File: config.mk
export PLATFORM = ihp-sg13g2
export DESIGN_NAME = alu_result_buffer
export DESIGN_NICKNAME = d
export VERILOG_FILES = /design/src/rtl/alu_result_buffer.sv
export SDC_FILE = /design/constraint.sdc
export NUM_CORES = 1
export LEC_CHECK = 0
export BUFFER_PORTS_ARGS = -buffer_cell sg13g2_buf_2
export CAP_MARGIN = 20
export CORE_MARGIN = 25
export CORE_UTILIZATION = 52
export CTS_BUF_LIST = sg13g2_buf_2 sg13g2_buf_4 sg13g2_buf_8
export CTS_CLUSTER_DIAMETER = 100
export DETAILED_ROUTE_END_ITERATION = 8
export HOLD_SLACK_MARGIN = 0.06
export PLACE_DENSITY = 0.8
export REMOVE_ABC_BUFFERS = 1
export SYNTH_ARGS = -nofsm -noshare
export SYNTH_HDL_FRONTEND = slang
export SYNTH_SLANG_ARGS = --single-unit
File: constraint.sdc
create_clock -name clk -period 1.2 [get_ports clk]
set_clock_uncertainty 0.1 [all_clocks]
set_input_delay 0.18 -clock clk [delete_from_list [all_inputs] [get_ports clk]]
set_output_delay 0.18 -clock clk [all_outputs]
set_load 0.01 [all_outputs]
File: src/rtl/alu_result_buffer.sv
// alu_result_buffer: 2-entry FIFO between the ALU result mux and writeback, tagging each result with a zero flag.
module alu_result_buffer #(
  parameter int WIDTH = 32,
  parameter int TAGW  = 5
) (
  input  logic             clk,
  input  logic             rst_n,
  input  logic             in_valid,
  output logic             in_ready,
  input  logic [WIDTH-1:0] in_result,
  input  logic [2:0]       in_op,
  input  logic [TAGW-1:0]  in_tag,
  input  logic             flush,
  output logic             out_valid,
  input  logic             out_ready,
  output logic [WIDTH-1:0] out_result,
  output logic             out_zero,
  output logic [2:0]       out_op,
  output logic [TAGW-1:0]  out_tag,
  output logic [1:0]       count,
  output logic [15:0]      retired
);
  localparam int EW = WIDTH + 1 + 3 + TAGW;
  logic [EW-1:0] mem_q [2];
  logic          wp_q, rp_q;
  logic [1:0]    cnt_q, cnt_d;
  logic [15:0]   ret_q;
  logic          push, pop;
  // in_ready depends only on registered occupancy, so no path from out_ready
  assign in_ready  = cnt_q < 2'd2;
  assign out_valid = cnt_q != 2'd0;
  assign push      = in_valid & in_ready & ~flush;
  assign pop       = out_valid & out_ready & ~flush;
  assign count     = cnt_q;
  assign retired   = ret_q;
  assign {out_result, out_zero, out_op, out_tag} = out_valid ? mem_q[rp_q] : '0;
  always_comb begin
    cnt_d = flush ? 2'd0 : cnt_q + 2'(push) - 2'(pop);
  end
  always_ff @(posedge clk or negedge rst_n) begin
    if (!rst_n) begin
      mem_q <= '{default: '0};
      wp_q  <= 1'b0;
      rp_q  <= 1'b0;
      cnt_q <= 2'd0;
      ret_q <= 16'd0;
    end else begin
      cnt_q <= cnt_d;
      if (flush) begin
        wp_q <= 1'b0;
        rp_q <= 1'b0;
      end else begin
        if (push) begin
          mem_q[wp_q] <= {in_result, ~|in_result, in_op, in_tag};
          wp_q        <= ~wp_q;
        end
        if (pop) begin
          rp_q  <= ~rp_q;
          ret_q <= ret_q + 16'd1;
        end
      end
    end
  end
endmodule

* After elaboration in Yosys (flattened, before gate mapping)
Cells that the tools add are included.
Widths: inputs -> output; s select.
** Storage, ports and cells
- Output and inout port bits :: 61
- Input bits :: 45
- Register bits :: 102
- Bits in latches :: 0
- Bits in writable memories :: 0
- Memories kept :: 0
- ROM bits :: 0
** Operators by class
- Bitwise logic cells :: 9
- Multipliers :: 0
- Shifts and indexed selects :: 0
- Muxes and demuxes :: 12
- Add/subtract/negate cells :: 3
- Equality and inequality tests :: 0
- Order comparisons :: 4
- Divide/modulo/power cells :: 0
- Reductions and logical operators :: 8
** Operators by type and width (number)
- $mux 41 :: 5
- $bwmux 82 :: 1
- $demux 41 s1 :: 1
- $reduce_or 32->1 :: 1
- $add 16x1->16 const B :: 1
- $reduce_bool 2->1 :: 3
- $and 1x1->1 :: 4
- $ge 2x2->1 const B :: 2
- $mux 1 :: 4
- $not 1->2 :: 2
- $reduce_and 2->1 :: 2
- $not 1->1 :: 3
- $add 2x1->2 :: 1
- $lt 2x1->1 const B :: 1
- $lt 2x2->1 const B :: 1
- $mux 2 :: 1
- $sub 2x1->2 :: 1
- $logic_and 1x1->1 :: 1
- $logic_not 1->1 :: 1

* Depth between registers and ports, before layout
Gate-level depths: netlist of the first run.
- Depth after elaboration :: 6
- Depth in mapped cells :: 5
- Gate-level depth less buffers :: 4

* Worst setup path before layout of the first run
Ideal clock, no wire load.
- Kind :: flip-flop to flip-flop
- From :: register cnt_q[1], in the netlist count[1]
- To :: register ret_q[9], in the netlist retired[9]
- Clock period less this slack :: 1151 ps
- Stages on the path, launching flop included :: 6
- Data arrival time :: 928 ps
- Path slack :: 49 ps
- Library setup time :: 123 ps
- Cell sequence :: dfrbpq_1 > o21ai_1 > nor4_2 > buf_8 > nand4_1 > xnor2_1
** On the way
- Cells in the longest elaborated chain, start to end :: 4
** Ends and longest elaborated chain
- start: declaration :: line 26 : logic [1:0] cnt_q, cnt_d;
- start signal: assignment :: line 48 : cnt_q <= cnt_d;
- $reduce_bool 2->1 :: line 31 : assign out_valid = cnt_q != 2'd0;
- $and 1x1->1 (2 in series) :: line 33 : assign pop = out_valid & out_ready & ~flush;
- $reduce_and 2->1 (no line)
- end signal: assignment :: line 59 : ret_q <= ret_q + 16'd1;
- end: declaration :: line 27 : logic [15:0] ret_q;
No other way between the ends.
A chain may end at the register's enable or synchronous reset.

* Final worst setup path of the first run
- From :: register rp_q
- To :: output port out_result[21]
** On the way
- Cells in the longest elaborated chain, start to end :: 5
** Ends and longest elaborated chain
- start: declaration :: line 25 : logic wp_q, rp_q;
- start signal: assignment :: line 58 : rp_q <= ~rp_q;
- $not 1->2 (not written as such) :: line 36 : assign {out_result, out_zero, out_op, out_tag} = out_valid ? mem_q[rp_q] : '0;
- $mux 41 (not written as such) (3 in series) :: line 36
- $mux 41 :: line 36
- end: declaration :: line 16 : output logic [WIDTH-1:0] out_result,
No other way between the ends. The select of a mux whose other input is x is not followed.

==> flow_summary.yaml, run 1 <==
clock_tree:
  cts-root-buf: "buf_4"
  cts_tree: "built"
  cts_buffers: 17
  clock_sinks: 102
  clk_pin_slew_worst_paths_ns: 0.04
  htreeDepth: 4
  clk_path_buf_depth: 2
  clkLatencyLatePin_ns: 0.33
yosys:
  synth_comb_area_leader: "multiplexers"
  synth_top_cell_area_share_pct: 58.0
  avgSynthCellArea_um2: 21.5
  synthSimpleGateAreaFrac_pct: 12.7
  synthTopCellsByArea: "dfrbpq_1 (58%), mux2_1 (17%), a21oi_1 (4.5%)"
  synth.top_cells.by_count: "dfrbpq_1 (102), mux2_1 (83), nand2_1 (48)"
  netlist_area_um2: 8620
  synth-main-ff-cell: "dfrbpq_1"
  yosysTopAreaCell: "dfrbpq_1"
  synth_cell_types: 24
  synth_seq_cells: 102
  ys_seq_area_share_pct: 58.0
  yosysMostFrequentCell: "dfrbpq_1"
  ys_warn_count: 1
  synth-compound-area-share_pct: 4.74
  muxShareOfSynthArea_pct: 17.5
  synth_xor_area_share_pct: 3.03
  synth_cells: 401
status:
  violations: "max-fanout violations, negative setup slack"
  status: "finished with violations"
global_route:
  grt_max_degree: 17
  grt_pass1_vias: 4065
  gr-usage-metal3_pct: 13.2
  use_metal2_pct: 19.1
  grt_pass1_wl_mm: 28.5
  grt_util_all_layers_pct: 7.92
  grt.busiest_layer: "Metal2"
  grt.overflow.total: 0
  metal4_usage_pct: 0.0143
  antenna_found_initial: 0
timing:
  fmaxAchievable_mhz: 703
  drv_slew: 0
  holdWs_ns: 0.104
  finalCritPeriodShare_pct: 119
  worst_pin_slew_ns: 0.232
  setup_viol: 44
  slew_headroom_pct: 90.8
  setup_ws_ns: -0.222
  drv_fanout: 1
  min_period_ns: 1.42
  rsz0062_at_grt: "yes"
  hold_violations: 0
placed_design:
  io_buffer_count: 105
  place_congestion: 0.577
  dp.final_hpwl_mm: 13.4
  placed_cells: 558
cells_and_area:
  areaGrowthSynthToFinish_pct: 46.0
  drive_above_1_share_pct: 36.5
  n_antenna_cell: 0
  finalNonFillerCells: 660
  nets: 697
  n_fill_cell: 511
floorplanning:
  rows: 33
  die-area_um2: 31900
  coreArea_um2: 16000
  taps: 0
  die_y_um: 179
  ios: 106
  die_w_um: 179
  initial_core_util_pct: 53.9
detailed_routing:
  ant_nets: 0
  drc: 0
  drtIter0Drc: 201
  via_per_inst: 5.86
  drt-total-wl_mm: 20.0
  wl_per_cell_um: 30.3
  firstDrtPassIters: 4
  vias: 3869
power_and_ir_drop:
  ir_drop_mv: 10.6
  leakagePower_nw: 363
  p_per_area_nw_per_um2: 760
worst_setup_path:
  reg2reg_from: "retired[0]"
  endpoint_kind: "output port"
  required_ns: 0.92
  crit_fanout: 7
  cp-start-kind: "flop"
  crit_type: "flop to output port"
  critical_path_arrival_ns: 1.14
  r2r_cells: 7
  crit_start: "rp_q"
min_path:
  hp-class: "input port to async pin"
job:
  cap_violations: 0
[cell families (layout without fill, tap and decap cells)]
logic type / Yosys count / after routing
simple gates: 125 / 125
flops: 102 / 102
mux: 83 / 83
compound gates: 45 / 45
buf+inv: 28 / 287
xor+xnor: 18 / 18
[per-stage QoR]
stage | power, mW | worst slack, ns | utilization [%] | cell area [µm²] | TNS (ns)
after floorplan | 6.67 | -0.690 | - | 8290 | -68.62
after detailed placement | 7.29 | -0.106 | 63.1 | 10100 | -0.583
final | 9.56 | -0.222 | 78.7 | 12600 | -4.87
after global routing | 9.92 | -0.309 | 78.7 | 12600 | -8.71
after global placement | 7.21 | 0.0213 | 63.0 | 10100 | 0
after CTS | 9.35 | -0.136 | 73.1 | 11700 | -4.74
[state kept, by name (all words and copies together), names as in the netlist]
signal   cells
rp_q         1
count        2
retired     16
mem_q       82
wp_q         1
[cell type report]
type                       count  area, µm²  share of cell area (%)
clock buffer                  17        392                    3.12
clock inverter                10       54.4                   0.433
inverter                       4       34.5                   0.274
multi-input combinational    271       3560                    28.3
sequential                   102       5000                    39.8
timing repair buffer         256       3530                    28.1
[critical path, stage by stage, from the launching register on]
cell and delay (ns):
dfrbpq_2 0.20, buf_8 0.09, buf_1 0.08, buf_8 0.08, nand2b_1 0.13, a21oi_2 0.11
buf_2 0.11
[worst paths after layout]
path                       slack (ns)        endpoint
hold reg to reg                  0.19     retired[15]
setup / recovery                -0.22  out_result[21]
min in group clk                 0.11        count[1]
hold / removal                   0.10       mem_q[30]
setup reg to reg                -0.05     retired[11]
max in group asynchronous        0.60       mem_q[67]
[power by group]
part,internal (mW),total (mW),switching (mW)
clock,1.03,1.87,0.835
sequential,5.64,5.94,0.301
combinational,1.05,1.75,0.700
total,7.73,9.56,1.84
[what timing repair did]
item,CTS,global route
gates resized for setup,55,83
hold buffers,42,0
hold endpoints to repair,83,0
endpoints found under the setup margin,46,120
setup buffers,9,24
pin swaps,29,20
[per-layer routing]
layer / share of wire, % / routed length [µm] / vias up
Metal1: - / - / 1978
Metal2: 56 / 11100 / 1835
Metal3: 43 / 8580 / 53
Metal4: 1.3 / 266 / 3
Metal5: 0.035 / 7 / -
[placed cells by master (no fill, tap or decap)]
cell / synthesis / final
nor2_2: 0 / 3
o21ai_1: 2 / 2
buf_4: 0 / 7
nand2_2: 1 / 11
dfrbpq_2: 0 / 4
inv_8: 0 / 1
buf_8: 9 / 40
nor4_1: 8 / 4
nor2b_1: 2 / 2
nand3_1: 3 / 3
xnor2_1: 13 / 13
and2_1: 1 / 1
nor3_2: 2 / 3
xor2_1: 5 / 5
dfrbpq_1: 102 / 98
nand2_1: 48 / 38
a21oi_2: 0 / 36
inv_1: 3 / 13
nand2b_1: 41 / 41
nor4_2: 1 / 5
and3_1: 1 / 1
dlygate4sd3_1: 0 / 42
buf_16: 0 / 17
mux2_1: 83 / 83
nand4_1: 8 / 8
a21oi_1: 43 / 7
buf_1: 14 / 53
nor2_1: 8 / 5
buf_2: 1 / 114
Power figures use the tool's default switching activity.
==> run 2, diff against run 1 <==
--- a/config.mk
+++ b/config.mk
@@ -7,6 +7,7 @@
 export LEC_CHECK = 0
 export BUFFER_PORTS_ARGS = -buffer_cell sg13g2_buf_2
 export CAP_MARGIN = 20
+export CORE_ASPECT_RATIO = 0.6
 export CORE_MARGIN = 25
 export CORE_UTILIZATION = 52
 export CTS_BUF_LIST = sg13g2_buf_2 sg13g2_buf_4 sg13g2_buf_8
==> run 2 against run 1 <==
  * The run still ends with max-fanout violations, negative setup slack unresolved
  * First-iteration DRC count grew 42%
  * Count of clock-buffer cells in the layout did not move
  * Final cell count decreased by 4.2%
  * Critical path depth decreased by 1
  * Core utilization shrank 2.2 points
  * Combinational power is 5% lower
  * Maximum frequency up 10%
  * Non-clock buffer count shrank 28
  * Final area decreased by 4.9%
  * Highest routed layer is now Metal4
  * Register-to-register slack better by 0.04 ns
  * Wire length rose by 2.7%
  * Hold slack worse by 0.032 ns
==> flow_summary.yaml, run 2 (synthesis gave the netlist of run 1 again) <==
cells_and_area:
  n_fill_cell: 577
  final_cell_mix: "buf_2 (110), dfrbpq_1 (99), mux2_1 (83)"
  areaGrowthSynthToFinish_pct: 38.8
  largest_reg_flops: 82
  finalNonFillerCells: 632
  n_antenna_cell: 0
  layout.area.seq_um2: 5000
  drive_above_1_share_pct: 33.9
  layout_commonest_cell: "buf_2"
  multiInputGateArea_um2: 3510
  largest-register: "mem_q"
  nets: 669
global_route:
  grt.overflow.total: 0
  grt_pass1_vias: 4072
  grt_max_degree: 17
  grt_pass1_wl_mm: 29.4
  grt_util_all_layers_pct: 7.99
  antenna_found_initial: 0
worst_setup_path:
  reg2reg_from: "count[0]"
  crit_type: "flop to output port"
  required_ns: 0.92
  endpoint_kind: "output port"
  cp-start-kind: "flop"
  critical_path_arrival_ns: 1.01
  crit_fanout: 7
  crit_start: "rp_q"
placed_design:
  post-place-ws_ns: -0.00470
  io_buffer_count: 105
  place_congestion: 0.520
  placed_cells: 547
  dp.final_hpwl_mm: 14.2
status:
  status: "finished with violations"
  violations: "max-fanout violations, negative setup slack"
floorplanning:
  die_y_um: 150
  coreArea_um2: 15600
  rows: 25
  die-area_um2: 32400
  initial_core_util_pct: 55.1
  die_w_um: 216
  ios: 106
  taps: 0
timing:
  hold_violations: 0
  tns_ns: -0.485
  finalCritPeriodShare_pct: 107
  fmaxAchievable_mhz: 776
  setup_viol: 28
  setup_ws_ns: -0.0886
  worst_pin_slew_ns: 0.317
  slew_headroom_pct: 87.4
  drv_fanout: 1
  min_period_ns: 1.29
  drv_slew: 0
  rsz0062_at_grt: "yes"
power_and_ir_drop:
  leakagePower_nw: 353
  power.total_mw: 9.53
  p_per_area_nw_per_um2: 797
  ir_drop_mv: 8.12
detailed_routing:
  metal2_length_mm: 11.2
  drt-total-wl_mm: 20.5
  firstDrtPassIters: 4
  via_per_inst: 6.00
  ant_nets: 0
  wl_metal4_um: 305
  drc: 0
  metal3WireLength_mm: 9.04
  wl_per_cell_um: 32.5
  drtIter0Drc: 286
  vias: 3795
clock_tree:
  clkLatencyLatePin_ns: 0.23
  cts_buffers: 17
  cts-root-buf: "buf_8"
  clk_pin_slew_worst_paths_ns: 0.03
  cts_tree: "built"
  clk_path_buf_depth: 2
  htreeDepth: 4
  clock_sinks: 102
min_path:
  hp-class: "input port to flop"
  min-delay-start: "in_result[31]"
job:
  cap_violations: 0
-- run 2: cell types whose count changed in the layout (fill, tap and decap cells not counted), moves of 2 or more --
cell,change
nand2_2,-4
dlygate4sd3_1,-2
buf_1,-13
buf_2,-4
buf_8,+5
nand2b_2,+2
nand2b_1,-2
a21oi_1,+8
a21oi_2,-8
buf_16,-10
buf_4,-5
nand2_1,+4
-- run 2: layout make-up --
class	instances	area share (%)
Multi-Input combinational cell	271	29.3
Clock inverter	10	0.455
Clock buffer	17	3.35
Sequential cell	102	41.8
Timing Repair Buffer	228	24.8
Inverter	4	0.288
-- run 2: through the flow --
stage / cell area (µm²) / hold WS, ns / utilization [%]
floorplan: 8290 / 0.133 / -
global placement: 9970 / 0.169 / 63.7
detailed placement: 9970 / 0.187 / 63.7
CTS: 11500 / 0.0609 / 73.2
global route: 12000 / 0.0572 / 76.4
finish: 12000 / 0.0719 / 76.4
-- run 2: worst paths after layout --
path,to,slack [ns],cells after the start
max,out_tag[3],-0.09,5
min,mem_q[40],0.07,2
max reg2reg,retired[11],-0.01,7
min reg2reg,retired[9],0.20,1
max in group asynchronous,mem_q[15],0.45,3
min in group asynchronous,mem_q[2],0.11,1
-- run 2: what timing repair did --
item,CTS,global route
setup endpoints to repair,43,109
pin swaps,24,15
hold buffers,39,2
endpoints found under the hold margin,54,2
setup buffers,6,16
resized for setup,49,46
-- run 2: power by group --
part / switching, mW / internal, mW
clock network: 0.859 / 1.06
logic: 0.692 / 0.968
registers: 0.313 / 5.64
total: 1.86 / 7.67
-- run 2: metal layers --
layer | vias up | part of all wire [%] | GRT usage, %
Metal1 | 1917 | - | -
Metal5 | - | 0 | 0
Metal3 | 66 | 44 | 13.2
Metal2 | 1812 | 54 | 19.4
Metal4 | 0 | 1.5 | 0.125
-- run 2: critical path, cell delays in order (launching register included) --
cell,delay (ns)
dfrbpq_2,0.24
buf_8,0.12
buf_16,0.08
nand2b_1,0.12
a21oi_2,0.10
buf_2,0.11
==> run 3, diff against run 2 <==
--- a/config.mk
+++ b/config.mk
@@ -5,6 +5,7 @@
 export SDC_FILE = /design/constraint.sdc
 export NUM_CORES = 1
 export LEC_CHECK = 0
+export ABC_AREA = 0
 export BUFFER_PORTS_ARGS = -buffer_cell sg13g2_buf_2
 export CAP_MARGIN = 20
 export CORE_ASPECT_RATIO = 0.6
@@ -14,6 +15,7 @@
 export CTS_CLUSTER_DIAMETER = 100
 export DETAILED_ROUTE_END_ITERATION = 8
 export HOLD_SLACK_MARGIN = 0.06
+export MAX_ROUTING_LAYER = Metal4
 export PLACE_DENSITY = 0.8
 export REMOVE_ABC_BUFFERS = 1
 export SYNTH_ARGS = -nofsm -noshare
==> run 3 against run 2 <==
  * The run still ends with max-fanout violations, negative setup slack unresolved
  * Via count down 0.21%
  * Core utilization unchanged
  * Sequential cell count unchanged
  * Non-clock buffer count unchanged
  * Worst setup slack worse by 0.014 ns
  * Register-to-register slack about the same
  * Global-route usage up 3.2 points
  * Largest cell class unchanged
  * Highest routed layer unchanged
==> flow_summary.yaml, run 3 (synthesis gave the netlist of run 1 again) <==
placed_design:
  post-place-ws_ns: -0.00470
  place_area_um2: 9970
  dp.final_hpwl_mm: 14.2
  io_buffer_count: 105
  place_congestion: 0.643
worst_setup_path:
  critical_path_arrival_ns: 1.02
  path_cells: "buf_8, buf_16, nand2b_1, a21oi_2, buf_2"
  required_ns: 0.92
  endpoint_kind: "output port"
  crit_fanout: 7
  slowest_delay_ns: 0.24
  r2r_cells: 7
  critPathSlowestCell: "dfrbpq_2"
  crit_type: "flop to output port"
  cp-start-kind: "flop"
detailed_routing:
  via_per_inst: 5.99
  ant_nets: 0
  drc: 0
  drt-total-wl_mm: 20.6
  metal3WireLength_mm: 9.04
  drtIter0Drc: 261
  wl_metal4_um: 297
  metal2_length_mm: 11.2
  vias: 3787
  wl_per_cell_um: 32.5
  firstDrtPassIters: 4
timing:
  setup_ws_ns: -0.103
  hold_violations: 0
  rsz0062_at_grt: "yes"
  slew_headroom_pct: 88.2
  drv_fanout: 1
  drv_slew: 0
  min_period_ns: 1.30
  fmaxAchievable_mhz: 768
  setup_viol: 29
  worst_pin_slew_ns: 0.297
  finalCritPeriodShare_pct: 109
cells_and_area:
  layout_commonest_cell: "buf_2"
  n_fill_cell: 578
  n_antenna_cell: 0
  fin_util_pct: 76.4
  layout.area.seq_um2: 5000
  multiInputGateArea_um2: 3510
  final_cell_mix: "buf_2 (110), dfrbpq_1 (99), mux2_1 (83)"
  largest-register: "mem_q"
  nets: 669
  design_area_um2: 12000
  largest_reg_flops: 82
  drive_above_1_share_pct: 33.9
  areaGrowthSynthToFinish_pct: 38.8
power_and_ir_drop:
  p_sw_mw: 1.86
  comb_power_share_pct: 17.4
  p_seq_share_pct: 62.5
  p_clk_share_pct: 20.1
  internal-power_mw: 7.67
  leakagePower_nw: 353
  ir_drop_mv: 8.14
  p_per_area_nw_per_um2: 797
  power.total_mw: 9.53
  p_sw_share_pct: 19.5
status:
  violations: "max-fanout violations, negative setup slack"
  status: "finished with violations"
clock_tree:
  cts-root-buf: "buf_8"
  clk_path_buf_depth: 2
  cts_buffers: 17
  clock_sinks: 102
  htreeDepth: 4
  clk_pin_slew_worst_paths_ns: 0.03
  cts_tree: "built"
  clkLatencyLatePin_ns: 0.23
min_path:
  hp-class: "input port to flop"
  hold_depth: 2
floorplanning:
  ios: 106
  taps: 0
  coreArea_um2: 15600
  rows: 25
  die_y_um: 150
  die_w_um: 216
  die-area_um2: 32400
  initial_core_util_pct: 55.1
global_route:
  grt_pass1_vias: 4103
  grt_pass1_wl_mm: 29.5
  grt_util_all_layers_pct: 11.1
  grt.overflow.total: 0
  antenna_found_initial: 0
  grt_max_degree: 17
job:
  cap_violations: 0
run 3: cell counts in the layout (fill, tap and decap cells not counted):
No cell type changed its count.
run 3: cell type report:
type                       instances  area share, %
sequential                       102           41.8
multi-input combinational        271           29.3
timing repair buffer             228           24.8
clock buffer                      17           3.35
clock inverter                    10          0.455
inverter                           4          0.288
run 3: final timing paths:
path	from	endpoint	slack (ns)
worst max-delay path	rp_q	out_tag[3]	-0.10
worst min-delay path	in_result[31]	mem_q[40]	0.07
worst max register to register	count[0]	retired[11]	-0.01
worst min register to register	retired[9]	retired[9]	0.20
max in group asynchronous	rst_n	mem_q[9]	0.46
min in group asynchronous	rst_n	mem_q[2]	0.11
run 3: through the flow:
step	instances	hold WS, ns	setup TNS (ns)
floorplan	377	0.133	-68.62
global placement	547	0.169	0
detailed placement	547	0.187	-0.00470
CTS	619	0.0609	-0.438
global route	632	0.0572	-3.72
finish	632	0.0709	-0.648
run 3: power groups by stage:
stage / logic (mW) / registers [mW] / clock network [mW]
after floorplan: 0.748 / 5.92 / 0
after global placement: 1.28 / 5.93 / 0
after detailed placement: 1.32 / 5.97 / 0
after CTS: 1.52 / 5.93 / 1.91
after global routing: 1.79 / 6.01 / 2.09
final: 1.66 / 5.96 / 1.91
run 3: layer usage:
| layer | share of wire [%] | global-route usage, % |
|---|---|---|
| Metal2 | 55 | 19.5 |
| Metal3 | 44 | 13.1 |
| Metal4 | 1.4 | 0.125 |
| Metal5 | 0 | - |
run 3: worst max-delay path, delay by kind of cell, from the launching register on:
family	cells	cell delay [ns]
AO/OA/AOI/OAI	1	0.11
buffers and inverters	3	0.31
AND/OR/NAND/NOR	1	0.12
flip-flops	1	0.24
run 3: timing repair:
| item | 4_1_cts | 5_1_grt |
|---|---|---|
| pin swaps | 24 | 15 |
| setup buffers | 6 | 16 |
| hold endpoints to repair | 54 | 2 |
| hold buffers | 39 | 2 |
| setup endpoints to repair | 43 | 109 |
| gates resized for setup | 49 | 46 |
